===== src/rtl/mem_arbiter.sv =====
// Arbitrates one 64-bit memory port between instruction fetch and data accesses.
// Data wins ties until a waiting fetch has been passed over STARVE times.
module mem_arbiter #(
    parameter int N      = 64,
    parameter int STARVE = 4
) (
    input  logic         clk,
    input  logic         reset,
    input  logic         instrreq,
    input  logic [31:0]  instradr,
    input  logic         abort,
    output logic [31:0]  instr,
    output logic         hit,
    input  logic         datareq,
    input  logic [N-1:0] dataadr,
    input  logic [N-1:0] writedata,
    input  logic [1:0]   memwrite,
    output logic [N-1:0] readdata,
    output logic         dataready,
    output logic [N-1:0] madr,
    output logic [N-1:0] mwdata,
    output logic [1:0]   mwe,
    output logic         mreq,
    input  logic [N-1:0] mrdata,
    input  logic         mack
);

    typedef enum logic [1:0] {
        S_IDLE,
        S_DBUSY,
        S_IBUSY
    } state_t;

    localparam logic [3:0] STARVE_W = 4'(STARVE);

    state_t       r_state, w_state_next;
    logic [N-1:0] r_madr, w_madr_next;
    logic [N-1:0] r_mwdata, w_mwdata_next;
    logic [1:0]   r_mwe, w_mwe_next;
    logic         r_mreq, w_mreq_next;
    logic [31:0]  r_instr, w_instr_next;
    logic         r_hit, w_hit_next;
    logic [N-1:0] r_readdata, w_readdata_next;
    logic         r_dataready, w_dataready_next;
    logic [3:0]   r_starve, w_starve_next;
    logic         r_kill, w_kill_next;

    logic [N-1:0] w_dadr;
    logic [N-1:0] w_iadr;
    logic [3:0]   w_starve_inc;
    logic         w_fetch_wants;
    logic         w_unused;

    assign w_dadr        = {dataadr[N-1:3], 3'b000};
    assign w_iadr        = N'({instradr[31:3], 3'b000});
    assign w_starve_inc  = (r_starve == STARVE_W) ? r_starve : r_starve + 4'd1;
    assign w_fetch_wants = instrreq && !abort;
    assign w_unused      = ^{dataadr[2:0], instradr[1:0]};

    always_comb begin
        w_state_next     = r_state;
        w_madr_next      = r_madr;
        w_mwdata_next    = r_mwdata;
        w_mwe_next       = r_mwe;
        w_mreq_next      = r_mreq;
        w_instr_next     = r_instr;
        w_hit_next       = 1'b0;
        w_readdata_next  = r_readdata;
        w_dataready_next = 1'b0;
        w_starve_next    = r_starve;
        w_kill_next      = r_kill;

        case (r_state)
            S_IDLE: begin
                if (!instrreq) begin
                    w_starve_next = 4'd0;
                end
                if (datareq && (!instrreq || abort || (r_starve < STARVE_W))) begin
                    w_madr_next   = w_dadr;
                    w_mwdata_next = writedata;
                    w_mwe_next    = memwrite;
                    w_mreq_next   = 1'b1;
                    w_state_next  = S_DBUSY;
                    if (w_fetch_wants) begin
                        w_starve_next = w_starve_inc;
                    end
                end else if (w_fetch_wants) begin
                    w_madr_next   = w_iadr;
                    w_mwe_next    = 2'b00;
                    w_mreq_next   = 1'b1;
                    w_starve_next = 4'd0;
                    w_state_next  = S_IBUSY;
                end
            end
            S_DBUSY: begin
                if (mack) begin
                    w_readdata_next  = mrdata;
                    w_dataready_next = 1'b1;
                    w_mreq_next      = 1'b0;
                    w_mwe_next       = 2'b00;
                    w_state_next     = S_IDLE;
                end
            end
            S_IBUSY: begin
                if (abort) begin
                    w_kill_next = 1'b1;
                end
                if (mack) begin
                    // An abort landing in the ack cycle itself must also discard the word.
                    if (!r_kill && !abort) begin
                        w_instr_next = instradr[2] ? mrdata[63:32] : mrdata[31:0];
                        w_hit_next   = 1'b1;
                    end
                    w_mreq_next  = 1'b0;
                    w_kill_next  = 1'b0;
                    w_state_next = S_IDLE;
                end
            end
            default: begin
                w_state_next = S_IDLE;
            end
        endcase
    end

    always_ff @(posedge clk) begin
        if (reset) begin
            r_state     <= S_IDLE;
            r_madr      <= '0;
            r_mwdata    <= '0;
            r_mwe       <= 2'b00;
            r_mreq      <= 1'b0;
            r_instr     <= '0;
            r_hit       <= 1'b0;
            r_readdata  <= '0;
            r_dataready <= 1'b0;
            r_starve    <= 4'd0;
            r_kill      <= 1'b0;
        end else begin
            r_state     <= w_state_next;
            r_madr      <= w_madr_next;
            r_mwdata    <= w_mwdata_next;
            r_mwe       <= w_mwe_next;
            r_mreq      <= w_mreq_next;
            r_instr     <= w_instr_next;
            r_hit       <= w_hit_next;
            r_readdata  <= w_readdata_next;
            r_dataready <= w_dataready_next;
            r_starve    <= w_starve_next;
            r_kill      <= w_kill_next;
        end
    end

    assign madr      = r_madr;
    assign mwdata    = r_mwdata;
    assign mwe       = r_mwe;
    assign mreq      = r_mreq;
    assign instr     = r_instr;
    assign hit       = r_hit;
    assign readdata  = r_readdata;
    assign dataready = r_dataready;

endmodule


===== config.mk =====
export PLATFORM = asap7
export DESIGN_NAME = mem_arbiter
export DESIGN_NICKNAME = d
export VERILOG_FILES = /design/src/rtl/mem_arbiter.sv
export SDC_FILE = /design/constraint.sdc
export NUM_CORES = 1
export LEC_CHECK = 0
export ABC_AREA = 1
export BUFFER_PORTS_ARGS = -buffer_cell BUFx2_ASAP7_75t_R
export CAP_MARGIN = 20
export CORE_AREA = 1 1 23.6 23.8
export CORNER = BC
export DETAILED_ROUTE_END_ITERATION = 7
export DIE_AREA = 0 0 24.6 24.8
export MAX_ROUTING_LAYER = M5
export SYNTH_ARGS = -nofsm -noshare
export SYNTH_HDL_FRONTEND = slang
export SYNTH_SLANG_ARGS = --single-unit

===== constraint.sdc =====
# times in ps, capacitances in fF
create_clock -name clk -period 180 [get_ports clk]
set_input_delay 9 -clock clk [delete_from_list [all_inputs] [get_ports clk]]
set_output_delay 9 -clock clk [all_outputs]
set_load 1 [all_outputs]

==> results of run 1 <==
[layer usage]
layer,track usage [%],vias to the layer above,routed length (um)
M6,-,0,0
M2,20.1,8813,1970
M5,2.47,0,246
M3,17.4,1238,2670
M7,-,-,0
M1,-,6640,-
M4,4.54,259,660
[where the power goes]
group          switching (mW)  leakage (nW)  internal (mW)
clock                   0.719          5.27          0.815
combinational           0.725           125          0.823
sequential             0.0355          38.0           2.11
[final cells by class]
cell class | count | area share, %
Clock buffer | 19 | 1.93
Clock inverter | 2 | 0.0650
Tie cell | 3 | 0.0487
Tap cell | 168 | 1.82
Multi-Input combinational cell | 710 | 27.5
Inverter | 272 | 4.46
Timing Repair Buffer | 1365 | 39.0
Sequential cell | 233 | 25.2
[worst paths after layout]
check	to	slack [ps]	depth (start not counted)
max	madr[61]$_SDFFE_PP0P_	1	8
min	instr[13]$_SDFFE_PP0P_	-0.7	5
max reg2reg	madr[61]$_SDFFE_PP0P_	1	8
min reg2reg	mwdata[39]$_SDFFE_PP0P_	44	3
[timing repair]
action                     4_1_cts  5_1_grt
resized for setup                0       46
setup buffers                    0        6
setup endpoints to repair        0       94
hold buffers                   388      449
hold endpoints to repair       233      226
[synth_stat cells (all sizes together)]
master,number
INV,272
DFFHQN,233
NAND2,201
OA21,197
AOI21,190
BUF,97
OAI21,97
NOR2,9
AND3,4
AND2,3
AO21,3
AOI22,2
XOR2,2
AND4,1
OA211,1
TIELO,1
[flip-flops by register name, summed over array words and instances, names as in the netlist]
register,cells
mwe,2
r_starve,4
readdata,64
mreq,1
r_state,2
hit,1
r_kill,1
mwdata,64
instr,32
madr,61
dataready,1
[tightest hold or removal path, stage by stage]
cell and delay (ps):
BUFx2 12, BUFx6f 17, OA21x2 20, AOI21x1 7, OA21x2 12
[cell families after synthesis]
kind of cell	count (synthesis)	synth area share, %
AND/OR/NAND/NOR	218	11.9
AO/OA/AOI/OAI	490	33.6
XOR/XNOR	2	0.199
flip-flops	233	42.1
other	1	0.0271
buffers and inverters	369	12.1
[stage by stage]
step	instances	setup slack [ps]	power, mW	hold WS, ps
floorplan	1315	-2.40	2.89	13.3
global placement	1908	2.90	3.28	26.3
detailed placement	1908	2.52	3.28	26.4
CTS	2317	3.03	4.97	-43.7
global route	2772	-5.23	5.37	1.40
finish	2772	1.00	5.23	-0.703
[layout by cell type, fill, tap and decap left out, drive strengths merged]
cell type | Yosys | routed
NAND2 | 201 | 201
NOR2 | 9 | 9
AO21 | 3 | 3
AOI22 | 2 | 2
AND2 | 3 | 3
OA211 | 1 | 1
AND3 | 4 | 4
TIELO | 1 | 3
XOR2 | 2 | 2
DFFHQN | 233 | 233
INV | 272 | 274
AND4 | 1 | 1
OA21 | 197 | 197
AOI21 | 190 | 190
OAI21 | 97 | 97
BUF | 97 | 1384
==> results.cfg, run 1 <==
[run_status]
outcome = finished, violations left
violations = negative hold slack

[worst_setup_path]
critPathKind = reg -> reg
critPathLaunch = r_starve[3]$_SDFFE_PP0P_
start_kind = register
crit_path_frequent_cell = NAND2x1
cp_top_family = buffers and inverters
reg2reg_from = r_starve[3]$_SDFFE_PP0P_
path_buf_inv = 3
critPathMaxStageDelay_ps = 42
worstPathMaxFanout = 6
crit_chain = NAND2x1 > AO21x2 > NOR2x2 > BUFx12f > BUFx6f > NAND2x1 > BUFx2 > AOI21x1
end_kind = register
slowest_stage = DFFHQNx1
cp_data_required_time_ps = 229
worstPathArrival_ps = 228

[routing]
first_iter_violations = 158
vias_per_cell = 6.11
firstDrtPassIters = 4
routed_wl_mm = 5.54
drc = 0
drtAntennaViolNets = 0
via_count = 17000
avgRoutedWirePerCell_um = 2.00

[timing]
rsz0062_at_grt = true
fmax_ghz = 5.59
final.min_clock_period_ps = 179
fin_worst_skew_ps = 6.03
worstMarginPinSlew_ps = 248
relSlewSlack_pct = 22.5
hold_viol_final = 2
timing.final.crit_share_pct = 99.4
slew_viol_final = 0
final.setup.tns_ps = 0
whs_ps = -0.703
setup_viol = 0

[global_route]
overflow = 0
grt_max_degree = 82
first_global_vias = 13900
grt_pass1_wl_mm = 7.22
gr-usage-all-layers_pct = 11.8

[final_layout]
finish.utilization_pct = 52.6
area_growth_pct = 67.0
multiInputGateArea_um2 = 73.9
drive_gt1_share_pct = 61.4
diodes = 0
fin_area_um2 = 269
nets = 2831
ff_latch_area_um2 = 68.0
fillers = 2193

[logic_synthesis]
synth_cell_types = 22
synth_top_cells_by_area = DFFHQNx1 (42%), AOI21x1 (14%), OA21x2 (12%)
syn_inst = 1313
netlist_area_um2 = 161
syn_avg_cell_area_um2 = 0.123
yosys.area.top_type = DFFHQNx1
synth-seq-cells = 233
seq_area_frac_synth_pct = 42.1
synth_top_area_share_pct = 42.1
yosysWarnings = 1

[clocking]
ctsRootBufferMaster = BUFx8
clock_latency_ps = 64
cts_buffers = 14
cts_sinks = 233
tritoncts = built
clockBufferDepth = 3
clkTransAtPathRegs_ps = 23
h-tree-depth = 1

[floorplan]
die-width_um = 24.6
row_count = 84
core_area_um2 = 512
dieHeight_um = 24.8
dieArea_um2 = 610
start_util_pct = 31.5
io_pins = 461

[min_path]
hp-start = instradr[2]
hp-class = in -> reg

[power]
ir_drop_mv = 7.83
p_leak_nw = 168
p_per_area_nw_per_um2 = 19400

[place]
gp_congestion = 0.620
placed_area_um2 = 200
hpwl_mm = 3.42
port_buffers = 452

[run]
max_cap_violations = 0
(Power assumes the default switching activity.)
==> inputs of run 2 (changes only) <==
- CORE_AREA: 1 1 23.6 23.8 -> 1 1 22.3 22.5
- DIE_AREA: 0 0 24.6 24.8 -> 0 0 23.3 23.5
==> results.cfg, run 2 (synthesis gave the netlist of run 1 again) <==
[final_layout]
finalNonFillerCells = 2750
area_growth_pct = 66.0
diodes = 0
nets = 2816
fin_area_um2 = 268
final_cell_mix = BUFx2 (1290), INVx1 (269), DFFHQNx1 (232), OA21x2 (197), NAND2x1 (195)
fillers = 1960
layout_commonest_cell = BUFx2
drive_gt1_share_pct = 61.4

[routing]
vias_per_cell = 6.10
first_iter_violations = 228
via_count = 16800
routed_wl_mm = 5.54
drc = 0
firstDrtPassIters = 4
drtAntennaViolNets = 0
avgRoutedWirePerCell_um = 2.01

[clocking]
ctsRootBufferMaster = BUFx8
cts_buffers = 15
clock_latency_ps = 64
clockBufferDepth = 3
clkTransAtPathRegs_ps = 17
h-tree-depth = 1
cts_sinks = 233
tritoncts = built

[worst_setup_path]
end_kind = register
critPathMaxStageDelay_ps = 40
critPathKind = reg -> reg
start_kind = register
worstPathMaxFanout = 34
slowest_stage = DFFHQNx1
critPathLaunch = r_state[1]$_SDFFE_PP0P_
cp_data_required_time_ps = 239
reg2reg_from = r_state[1]$_SDFFE_PP0P_
worstPathArrival_ps = 260
crit_chain = BUFx3 > NAND2x2 > AO21x2 > BUFx24 > NAND2x1 > AOI21x1

[run_status]
outcome = finished, violations left
violations = negative setup slack

[place]
placed_cells = 1877
post-place-ws_ps = -2.17
gp_congestion = 0.616
placed_area_um2 = 198
port_buffers = 452
hpwl_mm = 3.29

[timing]
hold_viol_final = 0
setup_viol = 61
relSlewSlack_pct = 54.0
fin_ws_ps = -21.1
timing.final.crit_share_pct = 112
fmax_ghz = 4.97
slew_viol_final = 0
worstMarginPinSlew_ps = 147
rsz0062_at_grt = true
whs_ps = 4.58
fin_worst_skew_ps = 5.70
final.min_clock_period_ps = 201

[global_route]
first_global_vias = 13500
grt_max_degree = 94
gr-usage-all-layers_pct = 12.7
grt_pass1_wl_mm = 6.98
overflow = 0

[power]
ir_drop_mv = 13.3
p_per_area_nw_per_um2 = 19800
p_leak_nw = 164
p_total_mw = 5.29

[floorplan]
dieArea_um2 = 548
row_count = 79
die-width_um = 23.3
dieHeight_um = 23.5
core_area_um2 = 453
start_util_pct = 35.6
io_pins = 461

[min_path]
hp-class = in -> reg
hp-start = mrdata[39]

[run]
max_cap_violations = 0
run 2: final cells by class:
cell class	instances	area [um^2]	share of cell area (%)
clock inverter	2	0.452	0.169
multi-input combinational	710	74.2	27.7
inverter	272	12.0	4.47
sequential	233	68.0	25.4
tie	3	0.131	0.0490
tap	158	4.61	1.72
timing repair buffer	1349	103	38.4
clock buffer	23	5.73	2.14
run 2: per-stage QoR:
step | TNS, ps | utilization [%]
floorplan | -46.5 | -
global placement | -19.0 | 43.7
detailed placement | -30.2 | 43.7
CTS | 0 | 51.3
global route | -569 | 59.1
finish | -425 | 59.1
run 2: timing repair:
item                       CTS  global route
setup endpoints to repair    5           144
hold buffers               381           454
cloned                       0             3
setup buffers                1             8
hold endpoints to repair   232           210
resized for setup            0            17
pin swaps                    1            26
run 2: final timing paths:
| check | to | slack, ps | depth (start not counted) |
|---|---|---|---|
| worst min register to register | mwdata[37]$_SDFFE_PP0P_ | 44 | 3 |
| worst max register to register | madr[58]$_SDFFE_PP0P_ | -21 | 6 |
| worst max-delay path | madr[58]$_SDFFE_PP0P_ | -21 | 6 |
| worst min-delay path | readdata[39]$_SDFFE_PP0P_ | 5 | 6 |
run 2: critical path, delay by kind of cell, from the launching register on:
family,cells,cell delay (ps)
AND/OR/NAND/NOR,2,39
AO/OA/AOI/OAI,2,39
flip-flops,1,40
buffers and inverters,2,42
run 2: layer usage:
metal / vias to the layer above / wire (um) / part of all wire, % / track usage, %
M7: - / 0 / 0 / -
M6: 0 / 0 / 0 / -
M5: 0 / 255 / 4.6 / 2.92
M4: 273 / 712 / 13 / 5.11
M3: 1227 / 2650 / 48 / 18.3
M2: 8650 / 1930 / 35 / 21.8
M1: 6613 / - / - / -
run 2: power by group:
part           switching (mW)  leakage [nW]  internal [mW]
combinational           0.715           121          0.785
sequential             0.0365          38.0           2.11
clock                   0.749          5.84          0.892
==> inputs of run 3 (changes only) <==
--- a/config.mk
+++ b/config.mk
@@ -10,7 +10,8 @@
 export CAP_MARGIN = 20
-export CORE_AREA = 1 1 22.3 22.5
+export CORE_AREA = 1 1 19.9 20.1
 export CORNER = BC
 export DETAILED_ROUTE_END_ITERATION = 7
-export DIE_AREA = 0 0 23.3 23.5
+export DIE_AREA = 0 0 20.9 21.1
 export MAX_ROUTING_LAYER = M5
+export PLACE_DENSITY = 0.77
 export SYNTH_ARGS = -nofsm -noshare
==> constraint.sdc (replaced) <==
# times in ps, capacitances in fF
create_clock -name clk -period 180 [get_ports clk]
set_input_delay 36 -clock clk [delete_from_list [all_inputs] [get_ports clk]]
set_output_delay 36 -clock clk [all_outputs]
set_load 1 [all_outputs]
==> results.cfg, run 3 (synthesis gave the netlist of run 1 again) <==
[worst_setup_path]
reg2reg_slack_ps = -7
worstPathArrival_ps = 247
end_kind = register
worstPathMaxFanout = 10
cp_data_required_time_ps = 240
start_kind = register
critPathKind = reg -> reg

[clocking]
ctsRootBufferMaster = BUFx4
clockBufferDepth = 3
cts_buffers = 27
h-tree-depth = 1
tritoncts = built
clkTransAtPathRegs_ps = 13
clock_latency_ps = 73
cts_sinks = 233

[global_route]
grt_pass1_wl_mm = 7.35
first_global_vias = 14200
overflow = 0
grt_max_degree = 52
gr-usage-all-layers_pct = 16.5

[timing]
fin_worst_skew_ps = 6.34
relSlewSlack_pct = 44.3
fin_ws_ps = -6.86
timing.final.crit_share_pct = 104
worstMarginPinSlew_ps = 178
slew_viol_final = 0
hold_viol_final = 0
rsz0062_at_grt = true
fmax_ghz = 5.35
setup_viol = 61
final.min_clock_period_ps = 187

[routing]
wl_m3_mm = 2.86
drc = 0
avgRoutedWirePerCell_um = 2.24
wirelength_m2_mm = 1.71
dr.max_layer_used = M5
via_count = 16400
wl_m4_um = 788
firstDrtPassIters = 4
drtAntennaViolNets = 0
first_iter_violations = 171
routed_wl_mm = 5.64
vias_per_cell = 6.52

[final_layout]
area_growth_pct = 56.4
nets = 2590
fillers = 1281
layout_commonest_cell = BUFx2
drive_gt1_share_pct = 60.1
final_cell_mix = BUFx2 (996), DFFHQNx1 (232), INVx1 (218), OA21x2 (197), NAND2x1 (193)
diodes = 0
finalNonFillerCells = 2516
fin_area_um2 = 252

[run_status]
violations = negative setup slack
outcome = finished, violations left

[floorplan]
start_util_pct = 45.3
core_area_um2 = 356
die-width_um = 20.9
io_pins = 461
row_count = 70
dieHeight_um = 21.1
dieArea_um2 = 441

[power]
p_leak_nw = 158
p_total_mw = 5.19
p_per_area_nw_per_um2 = 20600
ir_drop_mv = 6.91

[place]
hpwl_mm = 3.14
port_buffers = 452
placed_cells = 1874
gp_congestion = 0.633
placed_area_um2 = 199

[run]
max_cap_violations = 0

[min_path]
hp-class = in -> reg
run 3: worst paths after layout:
kind                       startpoint                 endpoint  cells past startpoint
max          r_starve[2]$_SDFFE_PP0P_    madr[49]$_SDFFE_PP0P_                      8
min                      writedata[7]   mwdata[7]$_SDFFE_PP0P_                      5
max reg2reg  r_starve[2]$_SDFFE_PP0P_    madr[49]$_SDFFE_PP0P_                      8
min reg2reg   mwdata[45]$_SDFFE_PP0P_  mwdata[45]$_SDFFE_PP0P_                      3
run 3: where the power goes:
group / internal [mW] / total, mW / switching [mW]
sequential: 2.12 / 2.16 / 0.0461
clock: 0.869 / 1.59 / 0.717
combinational: 0.726 / 1.44 / 0.709
run 3: what timing repair did:
| item | in CTS | in global routing |
|---|---|---|
| hold buffers | 385 | 175 |
| hold endpoints to repair | 225 | 95 |
| resized for setup | 0 | 99 |
| endpoints found under the setup margin | 0 | 164 |
| setup buffers | 0 | 32 |
run 3: routing by layer:
layer	vias to the layer above	track usage [%]
M1	6172	-
M2	8518	26.2
M3	1415	26.2
M4	299	5.89
M5	0	3.76
M6	0	-
M7	-	-
run 3: area by class of cell:
cell class | count | area (um^2) | area share [%]
well taps | 140 | 4.08 | 1.62
clock buffers | 47 | 6.52 | 2.58
multi-input cells | 711 | 74.4 | 29.5
repair buffers | 1110 | 86.4 | 34.3
inverters | 272 | 12.7 | 5.04
flip-flops and latches | 233 | 68.0 | 26.9
tie cells | 3 | 0.131 | 0.0520
run 3: through the flow:
step / setup TNS [ps] / utilization [%] / setup slack (ps) / hold slack (ps)
2_1_floorplan: -46.5 / - / -2.40 / 40.3
3_3_place_gp: 0 / 55.9 / 0.936 / 43.3
5_1_grt: -588 / 70.8 / -9.23 / -0.441
3_5_place_dp: -11.4 / 55.9 / -1.36 / 43.5
6_report: -134 / 70.8 / -6.86 / 3.67
4_1_cts: 0 / 65.6 / 1.33 / -26.0
run 3: worst max-delay path, stage by stage, from the launching register on:
cell and delay (ps):
DFFHQNx1 45, NAND2x1 11, AO21x2 23, NOR2x2 16, BUFx6f 19, BUFx4f 21
NAND2x1 8, BUFx2 15, AOI21x1 8
